==> src/rtl/ddr_pkg.sv <==
// Shared types and constants for the DDR command front end: pin-level command
// encoding, burst FSM states, mode-register code limits and small decode helpers.
package ddr_pkg;

    // Command encoding follows the pin order {cs_n, ras_n, cas_n, we_n}.
    typedef enum logic [3:0] {
        CMD_LOAD_MODE  = 4'b0000,
        CMD_REFRESH    = 4'b0001,
        CMD_PRECHARGE  = 4'b0010,
        CMD_ACTIVE     = 4'b0011,
        CMD_WRITE      = 4'b0100,
        CMD_READ       = 4'b0101,
        CMD_BURST_TERM = 4'b0110,
        CMD_NOP        = 4'b0111,
        CMD_DESELECT   = 4'b1000
    } ddr_cmd_e;

    typedef enum logic [2:0] {
        ST_IDLE,
        ST_RD_WAIT,
        ST_RD,
        ST_WR,
        ST_GAP
    } burst_fsm_e;

    // Legal mode-register codes: BL code 1..3 (BL2/4/8), CAS latency 2..3.
    localparam logic [2:0] BL_CODE_MIN = 3'd1;
    localparam logic [2:0] BL_CODE_MAX = 3'd3;
    localparam logic [2:0] CL_MIN      = 3'd2;
    localparam logic [2:0] CL_MAX      = 3'd3;

    // Address bit that selects "all banks" on PRECHARGE.
    localparam int A10_BIT = 10;

    // Map the four command pins to a command; chip deselect masks everything else.
    function automatic ddr_cmd_e decode_cmd(input logic cs_n, input logic ras_n,
                                            input logic cas_n, input logic we_n);
        ddr_cmd_e cmd;
        // NOTE: assign a default before any branch so no path leaves the result
        // unassigned; in combinational context that is what keeps latches out.
        cmd = CMD_DESELECT;
        if (!cs_n) begin
            case ({ras_n, cas_n, we_n})
                3'b000:  cmd = CMD_LOAD_MODE;
                3'b001:  cmd = CMD_REFRESH;
                3'b010:  cmd = CMD_PRECHARGE;
                3'b011:  cmd = CMD_ACTIVE;
                3'b100:  cmd = CMD_WRITE;
                3'b101:  cmd = CMD_READ;
                3'b110:  cmd = CMD_BURST_TERM;
                default: cmd = CMD_NOP;
            endcase
        end
        return cmd;
    endfunction

    // Number of beats for a BL code: 1 -> 2, 2 -> 4, 3 -> 8.
    function automatic logic [3:0] burst_beats(input logic [2:0] bl_code);
        return 4'd2 << (bl_code - 3'd1);
    endfunction

    // True when a LOAD MODE operand carries a supported BL code and CAS latency.
    function automatic logic mode_valid(input logic [2:0] bl_code, input logic [2:0] cl);
        return (bl_code >= BL_CODE_MIN) && (bl_code <= BL_CODE_MAX) &&
               (cl >= CL_MIN) && (cl <= CL_MAX);
    endfunction

endpackage

==> src/rtl/ddr_bank_tracker.sv <==
// Per-bank open-row bookkeeping: latches the row on ACTIVE, clears the open flag
// on PRECHARGE (single bank or all), and flags ACTIVE to an already open bank.
module ddr_bank_tracker #(
    parameter int ROW_WIDTH = 14
) (
    input  logic                       clk2x,
    input  logic                       rst_n,
    input  logic                       act_req_i,
    input  logic                       pre_req_i,
    input  logic                       pre_all_i,
    input  logic [1:0]                 bank_i,
    input  logic [ROW_WIDTH-1:0]       row_i,
    output logic [3:0][ROW_WIDTH-1:0]  ra_o,
    output logic [3:0]                 row_active_o,
    output logic                       act_reject_o
);

    logic [3:0][ROW_WIDTH-1:0] ra_q;
    logic [3:0]                row_active_q;

    // ACTIVE is illegal only when the addressed bank already holds an open row.
    assign act_reject_o = act_req_i && row_active_q[bank_i];

    // Open a row on a legal ACTIVE, close one or all banks on PRECHARGE.
    always_ff @(posedge clk2x or negedge rst_n) begin
        if (!rst_n) begin
            // NOTE: the row table is only four entries and is observable at the
            // pins, so it is reset like ordinary control state rather than left
            // uninitialised as a RAM would be.
            ra_q         <= '0;
            row_active_q <= '0;
        end else if (act_req_i && !row_active_q[bank_i]) begin
            // NOTE: non-blocking assignments for every clocked register so all
            // flops update from the same pre-edge values regardless of order.
            ra_q[bank_i]         <= row_i;
            row_active_q[bank_i] <= 1'b1;
        end else if (pre_req_i) begin
            if (pre_all_i) begin
                row_active_q <= '0;
            end else begin
                row_active_q[bank_i] <= 1'b0;
            end
        end
    end

    assign ra_o         = ra_q;
    assign row_active_o = row_active_q;

endmodule

==> src/rtl/ddr_cmd_decoder.sv <==
// DDR1 command front end: decodes the command pins, holds the mode register,
// gates commands on bank/refresh/burst state, and times read/write beat windows
// for the bank array. Every output comes straight from flops.
module ddr_cmd_decoder
    import ddr_pkg::*;
#(
    parameter int ROW_WIDTH  = 14,
    parameter int COL_WIDTH  = 10,
    parameter int TRFC       = 8,
    parameter int DEFAULT_CL = 2
) (
    input  logic                       clk2x,
    input  logic                       rst_n,
    input  logic                       cs_n,
    input  logic                       ras_n,
    input  logic                       cas_n,
    input  logic                       we_n,
    input  logic [1:0]                 ba_in,
    input  logic [ROW_WIDTH-1:0]       addr,
    output logic [3:0][ROW_WIDTH-1:0]  ra,
    output logic [3:0]                 row_active,
    output logic [COL_WIDTH-1:0]       ca,
    output logic [1:0]                 ba,
    output logic [2:0]                 burst_len,
    output logic                       burst_type,
    output logic [2:0]                 cas_lat,
    output logic                       read_active,
    output logic                       write_active,
    output logic                       burst_stop,
    output logic                       cmd_err,
    output logic                       busy
);

    localparam int RCW = $clog2(TRFC + 1);

    ddr_cmd_e             cmd;
    burst_fsm_e           state_q;
    logic [3:0]           beat_cnt_q;
    logic [RCW-1:0]       ref_cnt_q;
    logic [COL_WIDTH-1:0] ca_q;
    logic [1:0]           ba_q;
    logic [2:0]           burst_len_q;
    logic                 burst_type_q;
    logic [2:0]           cas_lat_q;
    logic                 read_active_q;
    logic                 write_active_q;
    logic                 burst_stop_q;
    logic                 cmd_err_q;

    logic refreshing;
    logic cmd_window_open;
    logic bursting;
    logic rdwr_req;
    logic rdwr_accept;
    logic lmr_accept;
    logic ref_accept;
    logic pre_req;
    logic stop_burst;
    logic act_reject;
    logic cmd_err_d;

    ddr_bank_tracker #(
        .ROW_WIDTH (ROW_WIDTH)
    ) u_bank_tracker (
        .clk2x        (clk2x),
        .rst_n        (rst_n),
        .act_req_i    (cmd == CMD_ACTIVE),
        .pre_req_i    (pre_req),
        .pre_all_i    (addr[A10_BIT]),
        .bank_i       (ba_in),
        .row_i        (addr),
        .ra_o         (ra),
        .row_active_o (row_active),
        .act_reject_o (act_reject)
    );

    // Command legality: READ/WRITE/LOAD MODE/REFRESH need an idle FSM and no
    // refresh in flight; BURST TERMINATE or a PRECHARGE hitting the burst bank
    // aborts a running burst.
    always_comb begin
        cmd             = decode_cmd(cs_n, ras_n, cas_n, we_n);
        refreshing      = (ref_cnt_q != '0);
        cmd_window_open = (state_q == ST_IDLE) && !refreshing;
        bursting        = (state_q == ST_RD_WAIT) || (state_q == ST_RD) || (state_q == ST_WR);
        rdwr_req        = (cmd == CMD_READ) || (cmd == CMD_WRITE);
        rdwr_accept     = rdwr_req && cmd_window_open && row_active[ba_in];
        lmr_accept      = (cmd == CMD_LOAD_MODE) && cmd_window_open &&
                          mode_valid(addr[2:0], addr[6:4]);
        ref_accept      = (cmd == CMD_REFRESH) && cmd_window_open && (row_active == 4'b0000);
        pre_req         = (cmd == CMD_PRECHARGE);
        stop_burst      = bursting &&
                          ((cmd == CMD_BURST_TERM) ||
                           (pre_req && (addr[A10_BIT] || (ba_in == ba_q))));
        cmd_err_d       = (rdwr_req && !rdwr_accept) ||
                          ((cmd == CMD_LOAD_MODE) && !lmr_accept) ||
                          ((cmd == CMD_REFRESH) && !ref_accept) ||
                          act_reject;
    end

    // Mode register: only a legal LOAD MODE changes burst length, type and CL.
    always_ff @(posedge clk2x or negedge rst_n) begin
        if (!rst_n) begin
            burst_len_q  <= BL_CODE_MIN;
            burst_type_q <= 1'b0;
            cas_lat_q    <= 3'(DEFAULT_CL);
        end else if (lmr_accept) begin
            burst_len_q  <= addr[2:0];
            burst_type_q <= addr[3];
            cas_lat_q    <= addr[6:4];
        end
    end

    // Burst start column and bank are captured when a READ/WRITE is accepted.
    always_ff @(posedge clk2x or negedge rst_n) begin
        if (!rst_n) begin
            ca_q <= '0;
            ba_q <= '0;
        end else if (rdwr_accept) begin
            ca_q <= addr[COL_WIDTH-1:0];
            ba_q <= ba_in;
        end
    end

    // Refresh timer: holds off commands for TRFC cycles after AUTO REFRESH.
    always_ff @(posedge clk2x or negedge rst_n) begin
        if (!rst_n) begin
            ref_cnt_q <= '0;
        end else if (ref_accept) begin
            ref_cnt_q <= RCW'(TRFC);
        end else if (refreshing) begin
            ref_cnt_q <= ref_cnt_q - 1'b1;
        end
    end

    // Burst FSM with registered beat windows and abort pulse. RD_WAIT covers
    // CL-1 cycles, RD/WR cover BL cycles, GAP is one dead cycle so the array can
    // rewind its beat index. An abort goes straight to GAP, so the stop pulse and
    // the dead cycle coincide.
    always_ff @(posedge clk2x or negedge rst_n) begin
        if (!rst_n) begin
            state_q        <= ST_IDLE;
            beat_cnt_q     <= '0;
            read_active_q  <= 1'b0;
            write_active_q <= 1'b0;
            burst_stop_q   <= 1'b0;
        end else begin
            burst_stop_q <= 1'b0;
            case (state_q)
                ST_IDLE: begin
                    if (rdwr_accept) begin
                        if (cmd == CMD_READ) begin
                            state_q    <= ST_RD_WAIT;
                            beat_cnt_q <= 4'(cas_lat_q - CL_MIN);
                        end else begin
                            state_q        <= ST_WR;
                            write_active_q <= 1'b1;
                            beat_cnt_q     <= burst_beats(burst_len_q) - 4'd1;
                        end
                    end
                end
                ST_RD_WAIT: begin
                    if (stop_burst) begin
                        state_q      <= ST_GAP;
                        burst_stop_q <= 1'b1;
                    end else if (beat_cnt_q == 4'd0) begin
                        state_q       <= ST_RD;
                        read_active_q <= 1'b1;
                        beat_cnt_q    <= burst_beats(burst_len_q) - 4'd1;
                    end else begin
                        beat_cnt_q <= beat_cnt_q - 4'd1;
                    end
                end
                ST_RD: begin
                    if (stop_burst) begin
                        state_q       <= ST_GAP;
                        read_active_q <= 1'b0;
                        burst_stop_q  <= 1'b1;
                    end else if (beat_cnt_q == 4'd0) begin
                        state_q       <= ST_GAP;
                        read_active_q <= 1'b0;
                    end else begin
                        beat_cnt_q <= beat_cnt_q - 4'd1;
                    end
                end
                ST_WR: begin
                    if (stop_burst) begin
                        state_q        <= ST_GAP;
                        write_active_q <= 1'b0;
                        burst_stop_q   <= 1'b1;
                    end else if (beat_cnt_q == 4'd0) begin
                        state_q        <= ST_GAP;
                        write_active_q <= 1'b0;
                    end else begin
                        beat_cnt_q <= beat_cnt_q - 4'd1;
                    end
                end
                ST_GAP: begin
                    state_q <= ST_IDLE;
                end
                default: begin
                    state_q        <= ST_IDLE;
                    read_active_q  <= 1'b0;
                    write_active_q <= 1'b0;
                end
            endcase
        end
    end

    // Reject flag is a one-cycle pulse following the offending command.
    always_ff @(posedge clk2x or negedge rst_n) begin
        if (!rst_n) begin
            cmd_err_q <= 1'b0;
        end else begin
            cmd_err_q <= cmd_err_d;
        end
    end

    assign ca           = ca_q;
    assign ba           = ba_q;
    assign burst_len    = burst_len_q;
    assign burst_type   = burst_type_q;
    assign cas_lat      = cas_lat_q;
    assign read_active  = read_active_q;
    assign write_active = write_active_q;
    assign burst_stop   = burst_stop_q;
    assign cmd_err      = cmd_err_q;
    // Busy is a decode of flops only: burst not retired or refresh timer running.
    assign busy         = (state_q != ST_IDLE) || refreshing;

endmodule
==> config.mk <==
export PLATFORM = ihp-sg13g2
export DESIGN_NAME = ddr_cmd_decoder
export DESIGN_NICKNAME = d
export VERILOG_FILES = /design/src/rtl/ddr_pkg.sv /design/src/rtl/ddr_bank_tracker.sv /design/src/rtl/ddr_cmd_decoder.sv
export SDC_FILE = /design/constraint.sdc
export NUM_CORES = 1
export LEC_CHECK = 0
export BUFFER_PORTS_ARGS = -buffer_cell sg13g2_buf_2
export CORE_ASPECT_RATIO = 0.9
export CORE_UTILIZATION = 47
export CTS_BUF_LIST = sg13g2_buf_4 sg13g2_buf_8
export CTS_CLUSTER_SIZE = 4
export DETAILED_ROUTE_END_ITERATION = 10
export GPL_ROUTABILITY_DRIVEN = 1
export HOLD_SLACK_MARGIN = 0.12
export MAX_ROUTING_LAYER = Metal4
export PLACE_DENSITY = 0.73
export SLEW_MARGIN = 20
export SYNTH_ARGS = -nofsm -noshare
export SYNTH_HDL_FRONTEND = slang
export SYNTH_SLANG_ARGS = --single-unit
==> constraint.sdc <==
create_clock -name clk2x -period 4 [get_ports clk2x]
set_clock_uncertainty 0.05 [all_clocks]
set_input_delay 0.6 -clock clk2x [delete_from_list [all_inputs] [get_ports clk2x]]
set_output_delay 0.6 -clock clk2x [all_outputs]
set_load 0.01 [all_outputs]
==> ihp-sg13g2_excerpts/config.mk <==
# Excerpt of ihp-sg13g2/config.mk
# The design's config.mk overrides what is set with ?=.
export DONT_USE_CELLS += \
sg13g2_lgcp_1 \
sg13g2_sighold \
sg13g2_slgcp_1 \
sg13g2_dfrbp_2
export IO_PLACER_V ?= Metal2
export IO_PLACER_H ?= Metal3
export MIN_ROUTING_LAYER    ?= Metal2
export MAX_ROUTING_LAYER    ?= Metal5
==> ihp-sg13g2_excerpts/tech.lef <==
# Excerpt of ihp-sg13g2/lef/sg13g2_tech.lef
LAYER Metal2
  TYPE ROUTING ;
  DIRECTION VERTICAL ;
  PITCH 0.48 ;
  WIDTH 0.20 ;
END Metal2
LAYER Metal3
  TYPE ROUTING ;
  DIRECTION HORIZONTAL ;
  PITCH 0.42 ;
  WIDTH 0.20 ;
END Metal3
LAYER Metal4
  TYPE ROUTING ;
  DIRECTION VERTICAL ;
  PITCH 0.48 ;
  WIDTH 0.20 ;
END Metal4
LAYER Metal5
  TYPE ROUTING ;
  DIRECTION HORIZONTAL ;
  PITCH 0.42 ;
  WIDTH 0.20 ;
END Metal5
# Excerpt of ihp-sg13g2/lef/sg13g2_stdcell.lef
SITE CoreSite
  CLASS CORE ;
  SIZE 0.48 BY 3.78 ;
END CoreSite
==> ihp-sg13g2_excerpts/setRC.tcl <==
# Excerpt of ihp-sg13g2/setRC.tcl
# kohm/um and pF/um, for estimates until the routed wires are extracted.
set_layer_rc -layer Metal2 -resistance 2.53519E-03 -capacitance 1.69121E-04
set_layer_rc -layer Metal3 -resistance 1.54329E-03 -capacitance 1.82832E-04
set_layer_rc -layer Metal4 -resistance 6.31424E-04 -capacitance 1.66454E-04
set_layer_rc -layer Metal5 -resistance 6.84051E-04 -capacitance 8.57431E-05
set_wire_rc -signal -resistance 2.07259E-03 -capacitance 1.73072E-04
set_wire_rc -clock -resistance 2.48603E-03 -capacitance 1.44812E-04
==> ihp-sg13g2_excerpts/cells.lib <==
/* Parts of the Liberty data used for synthesis and timing (excerpt, values as in the source).
   Cells: for some kinds of gate, the type with the most total area after synthesis (run 1). Some
   cells of the worst setup path after layout (run 1) are included. Delay tables are given for some
   arcs of that path, cut to the rows and columns near its slews and loads. Of an arc's conditions,
   only those that set its delay on the path are kept. Other cells, attributes and tables are
   omitted. */
/* ihp-sg13g2/lib/sg13g2_stdcell_typ_1p20V_25C.lib */
library (sg13g2_stdcell_typ_1p20V_25C) {
  delay_model : table_lookup;
  capacitive_load_unit (1,pf);
  leakage_power_unit : "1pW";
  time_unit : "1ns";
  voltage_unit : "1V";
  nom_temperature : 25;
  nom_voltage : 1.2;
  operating_conditions (sg13g2_stdcell_typ_1p20V_25C) {
    process : 1;
    temperature : 25;
    voltage : 1.2;
  }
  lu_table_template (TIMING_DELAY_7x7ds1) {
    variable_1 : input_net_transition;
    variable_2 : total_output_net_capacitance;
  }
  cell (sg13g2_buf_1) {
    area : 7.2576;
    pin (X) {
      direction : "output";
      function : "A";
      timing () {
        related_pin : "A";
        timing_sense : positive_unate;
        timing_type : combinational;
        cell_rise (TIMING_DELAY_7x7ds1) {
          index_1 ("0.3294, 0.6408");
          index_2 ("0.039, 0.0648, 0.108");
          values ( \
            "0.246186, 0.317797, 0.437829", \
            "0.292117, 0.363637, 0.483223" \
          );
        }
      }
    }
    pin (A) {
      direction : "input";
      capacitance : 0.00226339;
      rise_capacitance : 0.00229273;
      fall_capacitance : 0.00223405;
    }
  }
  cell (sg13g2_buf_2) {
    area : 9.072;
    pin (X) {
      direction : "output";
      function : "A";
      timing () {
        related_pin : "A";
        timing_sense : positive_unate;
        timing_type : combinational;
        cell_rise (TIMING_DELAY_7x7ds1) {
          index_1 ("0.0186, 0.0966, 0.174");
          index_2 ("0.001, 0.0468");
          values ( \
            "0.0560683, 0.126202", \
            "0.0935084, 0.164723", \
            "0.117733, 0.190429" \
          );
        }
      }
    }
    pin (A) {
      direction : "input";
      capacitance : 0.00261926;
      rise_capacitance : 0.002663;
      fall_capacitance : 0.00257552;
    }
  }
  cell (sg13g2_buf_8) {
    area : 23.5872;
    cell_leakage_power : 692.69;
    pin (X) {
      direction : "output";
      function : "A";
    }
    pin (A) {
      direction : "input";
      capacitance : 0.00856578;
      rise_capacitance : 0.00870885;
      fall_capacitance : 0.00842272;
    }
  }
  cell (sg13g2_dfrbpq_1) {
    area : 48.9888;
    cell_leakage_power : 510.516;
    pin (Q) {
      direction : "output";
      function : "IQ";
    }
    pin (CLK) {
      direction : "input";
      capacitance : 0.00276968;
      rise_capacitance : 0.00296935;
      fall_capacitance : 0.00253673;
    }
    pin (D) {
      direction : "input";
      capacitance : 0.00141962;
      rise_capacitance : 0.00140953;
      fall_capacitance : 0.00142972;
    }
    pin (RESET_B) {
      direction : "input";
      capacitance : 0.00508666;
      rise_capacitance : 0.00509659;
      fall_capacitance : 0.00507838;
    }
    ff (IQ,IQN) {
      clear : "RESET_B'";
      clocked_on : "CLK";
      next_state : "D";
    }
  }
  cell (sg13g2_mux2_1) {
    area : 18.144;
    cell_leakage_power : 246.339;
    pin (X) {
      direction : "output";
      function : "(!S*A0)+(S*A1)";
      timing () {
        related_pin : "S";
        timing_sense : negative_unate;
        timing_type : combinational;
        when : "(A0 * !A1)";
        cell_fall (TIMING_DELAY_7x7ds1) {
          index_1 ("0.174, 0.3294");
          index_2 ("0.001, 0.0234, 0.039");
          values ( \
            "0.193266, 0.259153, 0.295551", \
            "0.223782, 0.289763, 0.326061" \
          );
        }
      }
    }
    pin (A0) {
      direction : "input";
      capacitance : 0.00278055;
      rise_capacitance : 0.00282301;
      fall_capacitance : 0.00273808;
    }
    pin (A1) {
      direction : "input";
      capacitance : 0.00288461;
      rise_capacitance : 0.0029269;
      fall_capacitance : 0.00284232;
    }
    pin (S) {
      direction : "input";
      capacitance : 0.00505031;
      rise_capacitance : 0.00509659;
      fall_capacitance : 0.00500403;
    }
  }
  cell (sg13g2_nand2b_1) {
    area : 9.072;
    cell_leakage_power : 128.618;
    pin (Y) {
      direction : "output";
      function : "!(!A_N*B)";
    }
    pin (A_N) {
      direction : "input";
      capacitance : 0.00224218;
      rise_capacitance : 0.0022721;
      fall_capacitance : 0.00221226;
    }
    pin (B) {
      direction : "input";
      capacitance : 0.00302537;
      rise_capacitance : 0.00314371;
      fall_capacitance : 0.00290704;
    }
  }
  cell (sg13g2_nand3b_1) {
    area : 12.7008;
    pin (Y) {
      direction : "output";
      function : "!(!A_N*B*C)";
      timing () {
        related_pin : "A_N";
        timing_sense : positive_unate;
        timing_type : combinational;
        cell_fall (TIMING_DELAY_7x7ds1) {
          index_1 ("0.0186, 0.0966, 0.174");
          index_2 ("0.0234, 0.039, 0.0648");
          values ( \
            "0.214057, 0.307378, 0.461502", \
            "0.245637, 0.339225, 0.493611", \
            "0.265134, 0.35891, 0.513288" \
          );
        }
      }
    }
    pin (A_N) {
      direction : "input";
      capacitance : 0.00222256;
      rise_capacitance : 0.00225252;
      fall_capacitance : 0.00219259;
    }
    pin (B) {
      direction : "input";
      capacitance : 0.00297309;
      rise_capacitance : 0.00307879;
      fall_capacitance : 0.00286738;
    }
    pin (C) {
      direction : "input";
      capacitance : 0.00298984;
      rise_capacitance : 0.00311115;
      fall_capacitance : 0.00286853;
    }
  }
  cell (sg13g2_nor2b_1) {
    area : 9.072;
    pin (Y) {
      direction : "output";
      function : "!(A+!B_N)";
      timing () {
        related_pin : "A";
        timing_sense : negative_unate;
        timing_type : combinational;
        cell_rise (TIMING_DELAY_7x7ds1) {
          index_1 ("0.0966, 0.174, 0.3294, 0.6408");
          index_2 ("0.039, 0.0648, 0.108");
          values ( \
            "0.293643, 0.442558, 0.691437", \
            "0.328509, 0.477004, 0.725775", \
            "0.396034, 0.549591, 0.798989", \
            "0.507566, 0.682776, 0.945476" \
          );
        }
      }
    }
    pin (A) {
      direction : "input";
      capacitance : 0.00292348;
      rise_capacitance : 0.00299738;
      fall_capacitance : 0.00284958;
    }
    pin (B_N) {
      direction : "input";
      capacitance : 0.00226593;
      rise_capacitance : 0.00229613;
      fall_capacitance : 0.00223574;
    }
  }
  cell (sg13g2_o21ai_1) {
    area : 9.072;
    cell_leakage_power : 126.64;
    pin (Y) {
      direction : "output";
      function : "!((A1+A2)*B1)";
    }
    pin (A1) {
      direction : "input";
      capacitance : 0.00337155;
      rise_capacitance : 0.00346418;
      fall_capacitance : 0.00327892;
    }
    pin (A2) {
      direction : "input";
      capacitance : 0.0033406;
      rise_capacitance : 0.00352754;
      fall_capacitance : 0.00315366;
    }
    pin (B1) {
      direction : "input";
      capacitance : 0.00320963;
      rise_capacitance : 0.00329962;
      fall_capacitance : 0.00311964;
    }
  }
}
Word-level counts from Yosys, hierarchy flattened
Cells that the tools add are included.
Word-level totals
  output and inout port bits: 84
  flip-flop bits (word level): 94
  logic and storage cells: 149
  input port bits: 22
Cells by class
  bitwise operators: 5
  $lt $le $gt $ge: 6
  equal/unequal tests: 27
  add/sub/neg operators: 5
  shifts and indexed selects: 1
  reduce and logical (&&, ||, !) cells: 50
  muxes and demuxes: 38
Operators by type and width (count)
  bitwise mux 56 bit: 1
  two-way mux 4 bit: 12
  demux 14 bit (select 2 bit): 1
  case mux 3 bit (7 select lines): 1
  logical AND 1 bit: 18
  two-way mux 3 bit: 5
  two-way mux 14 bit: 1
  equality test 3 x 2 -> 1 bit, second input constant: 4
  equality test 3 bit, second input constant: 4
  equality test 4 x 3 -> 1 bit, second input constant: 3
  logical NOT 4 bit: 3
  case mux 4 bit (3 select lines): 1
  subtractor 4 x 1 -> 4 bit, second input constant: 3
  two-way mux 1 bit: 10
  inequality test 2 bit, second input constant: 5
  logical OR 1 bit: 9
  inequality test 3 x 2 -> 1 bit, second input constant: 3
  case mux 3 bit (3 select lines): 1
  OR reduction 3 bit: 3
  equality test 4 x 2 -> 1 bit, second input constant: 2
  AND reduction 4 bit: 2
  equality test 3 x 1 -> 1 bit, second input constant: 2
  less-or-equal comparator 3 x 2 -> 1 bit, second input constant: 2
  logical NOT 3 bit: 2
  26 further kinds: 34

Logic depth before layout (Yosys ltp)
Gate-level depths: netlist (run 1).
  depth in word-level cells: 12
  gate-level depth with buffers: 8
  mapped depth without buffers: 6

By module
A second synthesis (run 1) with hierarchy kept.
Second synthesis, totals
  cells, all modules: 332
  area, all modules: 7692.9 um2
Modules (own cells, without submodules)
  ddr_bank_tracker: times used 1, sequential area each 2939.3 um2, cells an instance 152, area an instance 4394.4 um2
  ddr_cmd_decoder: times used 1, sequential area each 1665.6 um2, cells an instance 180, area an instance 3298.5 um2

Least setup slack after synthesis (run 1)
Ideal clock, no wire load.
  path type: input-to-reg
  start point: input ba_in[1]
  end point: register u_bank_tracker.ra_q (netlist bit u_bank_tracker.ra_o[45])
  arrival time: 1.548 ns
  setup slack: 2.280 ns
  setup time: 0.122 ns
  data required time: 3.828 ns
  stages: 6
  cells stage by stage: buf_8 mux4_1 nand3b_1 nor2_2 buf_8 mux2_1
Between the ends
  word-level cells in the longest chain between the ends: 5
  elaborated cells between the ends (all ways): 10
Ends and longest elaborated chain
  start, declared: RTL line ddr_cmd_decoder.sv:18  | input logic [1:0] ba_in,
  less-than comparator 2 x 3 -> 1 bit (implied by the code) / >= comparator 2 x 1 -> 1 bit (equally long branches): RTL line ddr_bank_tracker.sv:35  | ra_q[bank_i] <= row_i;
  logical AND 1 bit (implied by the code): RTL line ddr_bank_tracker.sv:35
  two-way mux 14 bit (implied by the code): RTL line ddr_bank_tracker.sv:35
  demux 14 bit (select 2 bit): RTL line ddr_bank_tracker.sv:35
  bitwise mux 56 bit: RTL line ddr_bank_tracker.sv:35
  end signal, assigned by index: RTL line ddr_bank_tracker.sv:35
  end, declared: RTL line ddr_bank_tracker.sv:18  | logic [3:0][ROW_WIDTH-1:0] ra_q;
Several ways; a longest one is shown, not always the timed one. The select of a mux whose other input is x is not followed.
A chain may end at the register's enable or synchronous reset.

Final worst setup path (run 1)
  start point: input ba_in[1]
  end point: register u_bank_tracker.ra_q (netlist bit u_bank_tracker.ra_o[19])
Same word-level chain as after synthesis.

Use of the excerpt's cells after synthesis (run 1)
Cells by type
  dfrbpq_1: count 94, area of all instances 4604.9 um2
  mux2_1: count 66, area of all instances 1197.5 um2
  o21ai_1: count 28, area of all instances 254.0 um2
  buf_8: count 5, area of all instances 117.9 um2
  nand2b_1: count 13, area of all instances 117.9 um2
  nand3b_1: count 7, area of all instances 88.9 um2
  nor2b_1: count 8, area of all instances 72.6 um2
  buf_1: count 5, area of all instances 36.3 um2
  buf_2: count 1, area of all instances 9.1 um2
  other types (22): count 105, area of all instances 1083.1 um2
  all cells: count 332, area of all instances 7582.3 um2

Cell delays on the worst setup path of the routed design (run 1)
Loads are pin plus wire capacitance. Wire resistance can move a delay away from a plain table lookup.
Start of the path
  path type: input-to-reg
  input arrival: 0.6000 ns
Arcs
  buf_2: arc A to X, edge in and out rise to rise, wire delay to the input 0.0000 ns, slew at the input 0.0001 ns, load 0.0421 pF, arc delay 0.1093 ns, arrival at the output 0.7093 ns
  mux4_1: arc S0 to X, edge in and out rise to fall, wire delay to the input 0.0010 ns, slew at the input 0.0940 ns, load 0.0212 pF, arc delay 0.3056 ns, arrival at the output 1.0159 ns
  nand3b_1: arc A_N to Y, edge in and out fall to fall, wire delay to the input 0.0004 ns, slew at the input 0.0980 ns, load 0.0251 pF, arc delay 0.2559 ns, arrival at the output 1.2722 ns
  nor2b_1: arc A to Y, edge in and out fall to rise, wire delay to the input 0.0006 ns, slew at the input 0.2284 ns, load 0.0574 pF, arc delay 0.4588 ns, arrival at the output 1.7316 ns
  buf_1: arc A to X, edge in and out rise to rise, wire delay to the input 0.0002 ns, slew at the input 0.4862 ns, load 0.0537 pF, arc delay 0.3096 ns, arrival at the output 2.0413 ns
  mux2_1: arc S to X, edge in and out rise to fall, wire delay to the input 0.0003 ns, slew at the input 0.2244 ns, load 0.0040 pF, arc delay 0.2120 ns, arrival at the output 2.2536 ns
At the end point
  arrival time: 2.2537 ns
  data required time: 4.1678 ns
  setup slack: 1.9142 ns

==> key figures, run 1 <==
Status
  • Outcome: finished, violations left
  • Failing checks: fanout limit

Worst setup path
  • CP max FO: 8
  • Critical Path Source: ba_in[1]
  • Crit path required time: 4.17 ns
  • Worst EP arrival: 2.25 ns
  • Critical-path cell list: buf_2 > mux4_1 > nand3b_1 > nor2b_1 > buf_1 > mux2_1
  • Worst path top cell family by delay: simple AND/OR/NAND/NOR gates
  • RR Startpoint: u_bank_tracker.row_active_o[1]
  • Critical path capture point type: register
  • Slowest cell on the critical path: nor2b_1
  • Startpoint Class: input pin
  • Max incr delay on CP: between 0.4 and 0.5 ns
  • Buf/Inv on CP: 2
  • Critical path class: in -> reg

Hold path
  • Min-delay worst type: reg -> reg
  • Hold path start: ref_cnt_q[0]

Yosys
  • Biggest area consumer among synthesized cells: dfrbpq_1
  • Number of synthesized register bits: 94
  • Yosys cell types: 31
  • Sequential area share after synthesis: 60.7%
  • Most common cell in the netlist: dfrbpq_1
  • Top post-synthesis cells by count: dfrbpq_1 (94), mux2_1 (66), o21ai_1 (28)
  • Syn Nets: between 300 and 400
  • Syn Inst Count: 332
  • Synth warn: 1
  • Syn_area_per_cell: 22.8 um^2
  • Mapped Area: 7580 um^2
  • Top FF cell, synth: dfrbpq_1
  • Area contributors post-synth: dfrbpq_1 (61%), mux2_1 (16%), o21ai_1 (3.4%), mux2_2 (1.6%), buf_8 (1.6%)
  • Top cell type's share of synthesized area: about three fifths

Cells and area
  • Antenna cells: 0
  • Layout overhead on the synthesized area: 17.3%
  • Non-Filler Cell Area, Final: ~9000 um^2
  • Fin nets: 488
  • Layout cell share with drive strength beyond 1: 27.9%

CTS
  • Hold_buf cts: 0
  • TritonCTS clock tree: done
  • CTS sink cnt: 94
  • H-tree depth: 4
  • CTS Buf Count: 17
  • Worst-Skew Late Latency: 0.33 ns
  • Post-CTS Resized: 0
  • Max Root-Sink Buffers: 2
  • Postcts setup bufs: 0
  • CTS clock-pin slew for the worst setup and hold paths: about 0.030 ns
  • Clock root cell: buf_4

Timing
  • Min Tclk post-route: 2.09 ns
  • Final Max Tran Viols: 0
  • Fin Setup TNS: 0 ns
  • Slew headroom: 80.6%
  • PnR worst setup slack: 1.91 ns
  • Period utilization: 52.1%
  • Unrepaired setup endpoints after global routing: no
  • Final Hold Viols: 0
  • Fmax achieved: about 0.48 GHz
  • Worst-Margin Slew: between 0.4 and 0.5 ns
  • Setup violators final: 0
  • Max-fanout violation count: 1

Placement
  • Pre-CTS WS: 1.57 ns
  • Post-Place Cell Area: 8500 um^2
  • DP HPWL: ~12 mm
  • Final GP Congestion: 0.651
  • PortBufs: 105

Floorplan
  • Area of the die: 26300 um^2
  • Core area: 15600 um^2
  • I/O Pins: ~110
  • Die height: 155 um
  • Tapcells: 0
  • Die Wd: about 170 um
  • Initial Util: about half
  • Site Rows: 31

Global route
  • Number of global-route vias before repair: 3274
  • First-pass GRT wire length: 23.7 mm
  • GRT overflow: 0
  • Initial antenna violation count: 0
  • Pin count of the biggest net entering global routing: 17
  • Overall Global Routing Usage: roughly 11%

Power
  • Logic pwr share: 19.7%
  • Seq pwr share: 60.4%
  • Net Sw Frac: a little over a fifth
  • Internal power: 0.00207 W
  • Clk pwr share: 19.9%
  • Leak pwr: 478 nW
  • Pwr/cell area: about 300 nW/um^2
  • NetSw: about 0.00057 W
  • Overall power: 0.00264 W
  • Worst vdd ir: 1990 uV

Detailed routing
  • DRT iter0 DRCs: 143
  • Drt pass-1 iters: 4
  • DRT antenna net count: 0
  • DRC violation count after routing: 0
  • DR vias/cell: approximately 6.2
  • WL per Instance: 32.5 um
  • Detailed Route WL: between 15 and 20 mm
  • Vias: slightly below 3000

Flow run
  • Max_cap viols: 0
through the flow:
| stage | cells | hold WS, ns | util (%) |
|---|---|---|---|
| after floorplan | 332 | 0.206 | - |
| after global placement | 447 | 0.220 | 54.3 |
| after detailed placement | 447 | 0.227 | 54.3 |
| after CTS | 466 | 0.237 | 56.9 |
| after global routing | 466 | 0.260 | 56.9 |
| final | 466 | 0.234 | 56.9 |
flip-flops by register name, indices dropped and copies added, names as in the netlist, 2 cells and up:
name / count
burst_len: 3
cas_lat: 3
u_bank_tracker.ra_o: 56
ba: 2
state_q: 3
ref_cnt_q: 4
ca: 10
u_bank_tracker.row_active_o: 4
beat_cnt_q: 4
power by group through the flow:
| stage | Clock (W) | Combinational [W] | Sequential, W |
|---|---|---|---|
| 4_1_cts | 0.000531 | 0.000522 | 0.00160 |
| 5_1_grt | 0.000568 | 0.000577 | 0.00161 |
| 3_5_place_dp | 0 | 0.000521 | 0.00161 |
| 6_report | 0.000526 | 0.000520 | 0.00160 |
| 2_1_floorplan | 0 | 0.000287 | 0.00161 |
| 3_3_place_gp | 0 | 0.000510 | 0.00161 |
area by class of cell:
class                      instances  area (um^2)
fill                             834         6740
sequential                        94         4600
multi-input combinational        214         2710
timing repair buffer             130         1130
clock buffer                      17          392
inverter                           9         49.0
clock inverter                     2         10.9
cells in the final DEF, fill, tap and decap left out, types with 10 or more instances in the layout:
cell | netlist | routed
nand2b_1 | 13 | 13
buf_1 | 5 | 25
nand2_1 | 13 | 13
mux2_1 | 66 | 66
a21oi_1 | 10 | 10
inv_1 | 9 | 11
o21ai_1 | 28 | 28
buf_8 | 5 | 16
dfrbpq_1 | 94 | 94
nor2_1 | 16 | 16
buf_2 | 1 | 105
kinds of logic (layout without fill, tap and decap cells):
| family | count (synthesis) | in the layout | synth area share [%] |
|---|---|---|---|
| AOI/OAI and AO/OA | 50 | 50 | 6.65 |
| xor gates and xnor gates | 4 | 4 | 0.766 |
| buffers and inverters | 24 | 158 | 3.57 |
| DFF | 94 | 94 | 60.7 |
| muxes | 73 | 73 | 17.9 |
| and+or+nand+nor | 87 | 87 | 10.4 |
routing by layer:
| metal | global-route usage, % | up-vias | wire length, um |
|---|---|---|---|
| Metal5 | - | - | 0 |
| Metal3 | 12.6 | 43 | 6550 |
| Metal4 | 0.0527 | 0 | 253 |
| Metal1 | - | 1522 | - |
| Metal2 | 20.3 | 1347 | 8330 |
path summary, 6_finish.rpt:
| path | end | slack (ns) | depth (start not counted) |
|---|---|---|---|
| hold reg to reg | ref_cnt_q[0] | 0.23 | 1 |
| hold / removal | ref_cnt_q[0] | 0.23 | 1 |
| setup reg to reg | u_bank_tracker.ra_o[19] | 2.09 | 5 |
| min in group asynchronous | ca[1] | 0.43 | 1 |
| max in group asynchronous | u_bank_tracker.ra_o[54] | 2.34 | 6 |
| setup / recovery | u_bank_tracker.ra_o[19] | 1.91 | 6 |
(Power assumes the default switching activity.)
==> run 2: changes to the inputs <==
--- a/config.mk
+++ b/config.mk
@@ -14,7 +14,7 @@
 export GPL_ROUTABILITY_DRIVEN = 1
 export HOLD_SLACK_MARGIN = 0.12
 export MAX_ROUTING_LAYER = Metal4
-export PLACE_DENSITY = 0.73
+export PLACE_DENSITY = 0.75
 export SLEW_MARGIN = 20
 export SYNTH_ARGS = -nofsm -noshare
 export SYNTH_HDL_FRONTEND = slang
==> constraint.sdc (replaced) <==
create_clock -name clk2x -period 1.74 [get_ports clk2x]
set_clock_uncertainty 0.05 [all_clocks]
set_input_delay 0.261 -clock clk2x [delete_from_list [all_inputs] [get_ports clk2x]]
set_output_delay 0.261 -clock clk2x [all_outputs]
set_load 0.01 [all_outputs]
==> run 2 against run 1 <==
Effect of this change:
- the flow still finishes with violations (fanout limit)
- critical path type unchanged
- non-clock buffer count up 29
- flip-flop and latch count unchanged
- register-to-register slack worse by 1.8 ns
- power up 130%
==> key figures, run 2 (synthesis gave the netlist of run 1 again) <==
Placement
  • DP HPWL: 11.5 mm (-3.3%)
  • PortBufs: 105 (unchanged)
  • Final GP Congestion: 0.632 (-2.9%)
  • Post-Place Cell Area: 8600 um^2 (+1.3%)
  • Placed Cells: 460 (+2.9%)

Timing
  • Period utilization: between 80% and 90%
  • Setup violators final: 0 (unchanged)
  • Worst-Margin Slew: 0.267 ns (-0.219 ns)
  • Min Hold Slack: 0.138 ns (-0.0961 ns)
  • Slew headroom: 89.3% (+8.7 points)
  • Unrepaired setup endpoints after global routing: no
  • Max-fanout violation count: 1 (unchanged)
  • Final Max Tran Viols: 0 (unchanged)
  • Fmax achieved: 0.640 GHz
  • Min Tclk post-route: 1.56 ns
  • Final Hold Viols: 0 (unchanged)
  • Fin Setup TNS: 0 ns (unchanged)

Global route
  • GRT overflow: 0 (unchanged)
  • Overall Global Routing Usage: 11.1% (-0.095 points)
  • First-pass GRT wire length: 23.3 mm (-1.7%)
  • Initial antenna violation count: 0 (unchanged)
  • Pin count of the biggest net entering global routing: 17 (unchanged)
  • Number of global-route vias before repair: 3298 (+0.73%)

Cells and area
  • Fillcell total: 776 (-7.0%)
  • Antenna cells: 0 (unchanged)
  • Max reg flops: 56 (unchanged)
  • Fin nets: 517 (+5.9%)
  • Utilization after layout: 59.3% (+2.4 points)
  • Commonest cells after routing, fill and taps aside: buf_2 (109), dfrbpq_1 (94), mux2_1 (66)
  • Layout cell share with drive strength beyond 1: 27.3% (-0.62 points)
  • Non-Filler Cell Area, Final: 9270 um^2 (+4.2%)
  • Layout Cells excl Fill: 495 (+6.2%)
  • Layout overhead on the synthesized area: 22.2%
  • Most common cell after layout, fill and taps aside: buf_2

Detailed routing
  • DRT iter0 DRCs: 151 (+5.6%)
  • Drt pass-1 iters: 4 (unchanged)
  • Metal2 WL: 7.98 mm (-4.1%)
  • DR vias/cell: 6.17 (-1.2%)
  • Metal3 WL post-DR: 6.68 mm (+1.9%)
  • DRC violation count after routing: 0 (unchanged)
  • Vias: 3055 (+4.9%)
  • WL per Instance: 30.3 um (-6.8%)
  • DRT antenna net count: 0 (unchanged)
  • Detailed Route WL: 15.0 mm (-0.98%)
  • Metal4 wire len: 321 um (+27%)

Worst setup path
  • CP max FO: 5 (-3)
  • Worst EP arrival: 1.73 ns (-0.52 ns)
  • R2R Path End: u_bank_tracker.ra_o[40]
  • Worst setup path end: cmd_err
  • Crit path required time: 1.90 ns (-2.27 ns)
  • Setup slack, reg-to-reg: 0.27 ns (-1.82 ns)
  • Critical path class: in -> reg
  • Reg2reg path depth: 6 (+1)
  • RR Startpoint: u_bank_tracker.row_active_o[2]
  • Startpoint Class: input pin
  • Critical path capture point type: register
  • Critical Path Source: addr[5]

CTS
  • Worst-Skew Late Latency: 0.33 ns (about the same)
  • CTS clock-pin slew for the worst setup and hold paths: 0.03 ns (about the same)
  • CTS sink cnt: 94 (unchanged)
  • Max Root-Sink Buffers: 2 (unchanged)
  • TritonCTS clock tree: done
  • CTS Buf Count: 17 (unchanged)
  • Post-CTS Resized: 0 (unchanged)
  • Clock root cell: buf_4
  • Postcts setup bufs: 0 (unchanged)
  • H-tree depth: 4 (unchanged)

Floorplan
  • Area of the die: 26300 um^2 (unchanged)
  • Tapcells: 0 (unchanged)
  • Site Rows: 31 (unchanged)
  • I/O Pins: 106 (unchanged)
  • Die height: 155 um (unchanged)
  • Core area: 15600 um^2 (unchanged)
  • Die Wd: 169 um (unchanged)
  • Initial Util: 48.5% (unchanged)

Flow run
  • Max_cap viols: 0 (unchanged)

Status
  • Outcome: finished, violations left
  • Failing checks: fanout limit

Hold path
  • Hold path start: ba_in[0]
  • Min-delay worst type: in -> reg

Power
  • Pwr/cell area: 659 nW/um^2 (+120%)
  • Leak pwr: 468 nW (-2.0%)
  • Worst vdd ir: 8370 uV (+320%)
run 2: layout make-up:
class / count / area (um^2) / share of cell area [%]
sequential: 94 / 4600 / 49.7
clock inverter: 2 / 10.9 / 0.117
multi-input combinational: 214 / 2710 / 29.2
timing repair buffer: 159 / 1500 / 16.2
inverter: 9 / 49.0 / 0.529
clock buffer: 17 / 392 / 4.23
run 2: layer usage:
metal	GRT usage (%)	vias to the layer above	share of wire, %
Metal5	-	-	0
Metal4	0.246	0	2.1
Metal3	12.2	52	45
Metal2	20.4	1429	53
Metal1	-	1574	-
run 2: worst min-delay path by stage:
stage                              end  slack (ns)  depth (start not counted)
after floorplan           ref_cnt_q[0]        0.21                          1
after global placement    ref_cnt_q[0]        0.22                          1
after detailed placement  ref_cnt_q[0]        0.23                          1
after CTS                        ca[2]        0.12                          2
after global routing             ba[0]        0.12                          2
final                            ba[0]        0.14                          2
run 2: where the power goes:
group          internal, W  switching, W
registers          0.00348      0.000187
logic             0.000607      0.000607
clock network     0.000697      0.000528
total              0.00478       0.00132
run 2: repair_timing:
item,4_1_cts,5_1_grt
endpoints found under the hold margin,44,4
hold buffers,14,2
setup endpoints to repair,0,0
run 2: worst max-delay path, cell delays in order:
cell and delay [ns]:
dlygate4sd3_1 0.36, buf_2 0.11, inv_1 0.06, nor3_1 0.14, o21ai_1 0.10, o21ai_1 0.11, mux2_2 0.13, a221oi_1 0.06
dlygate4sd3_1 0.39
run 2: stage by stage:
stage,worst slack (ns),power (W)
3_3_place_gp,0.136,0.00486
6_report,0.177,0.00610
4_1_cts,0.190,0.00612
2_1_floorplan,0.359,0.00437
5_1_grt,0.103,0.00637
3_5_place_dp,0.0973,0.00489
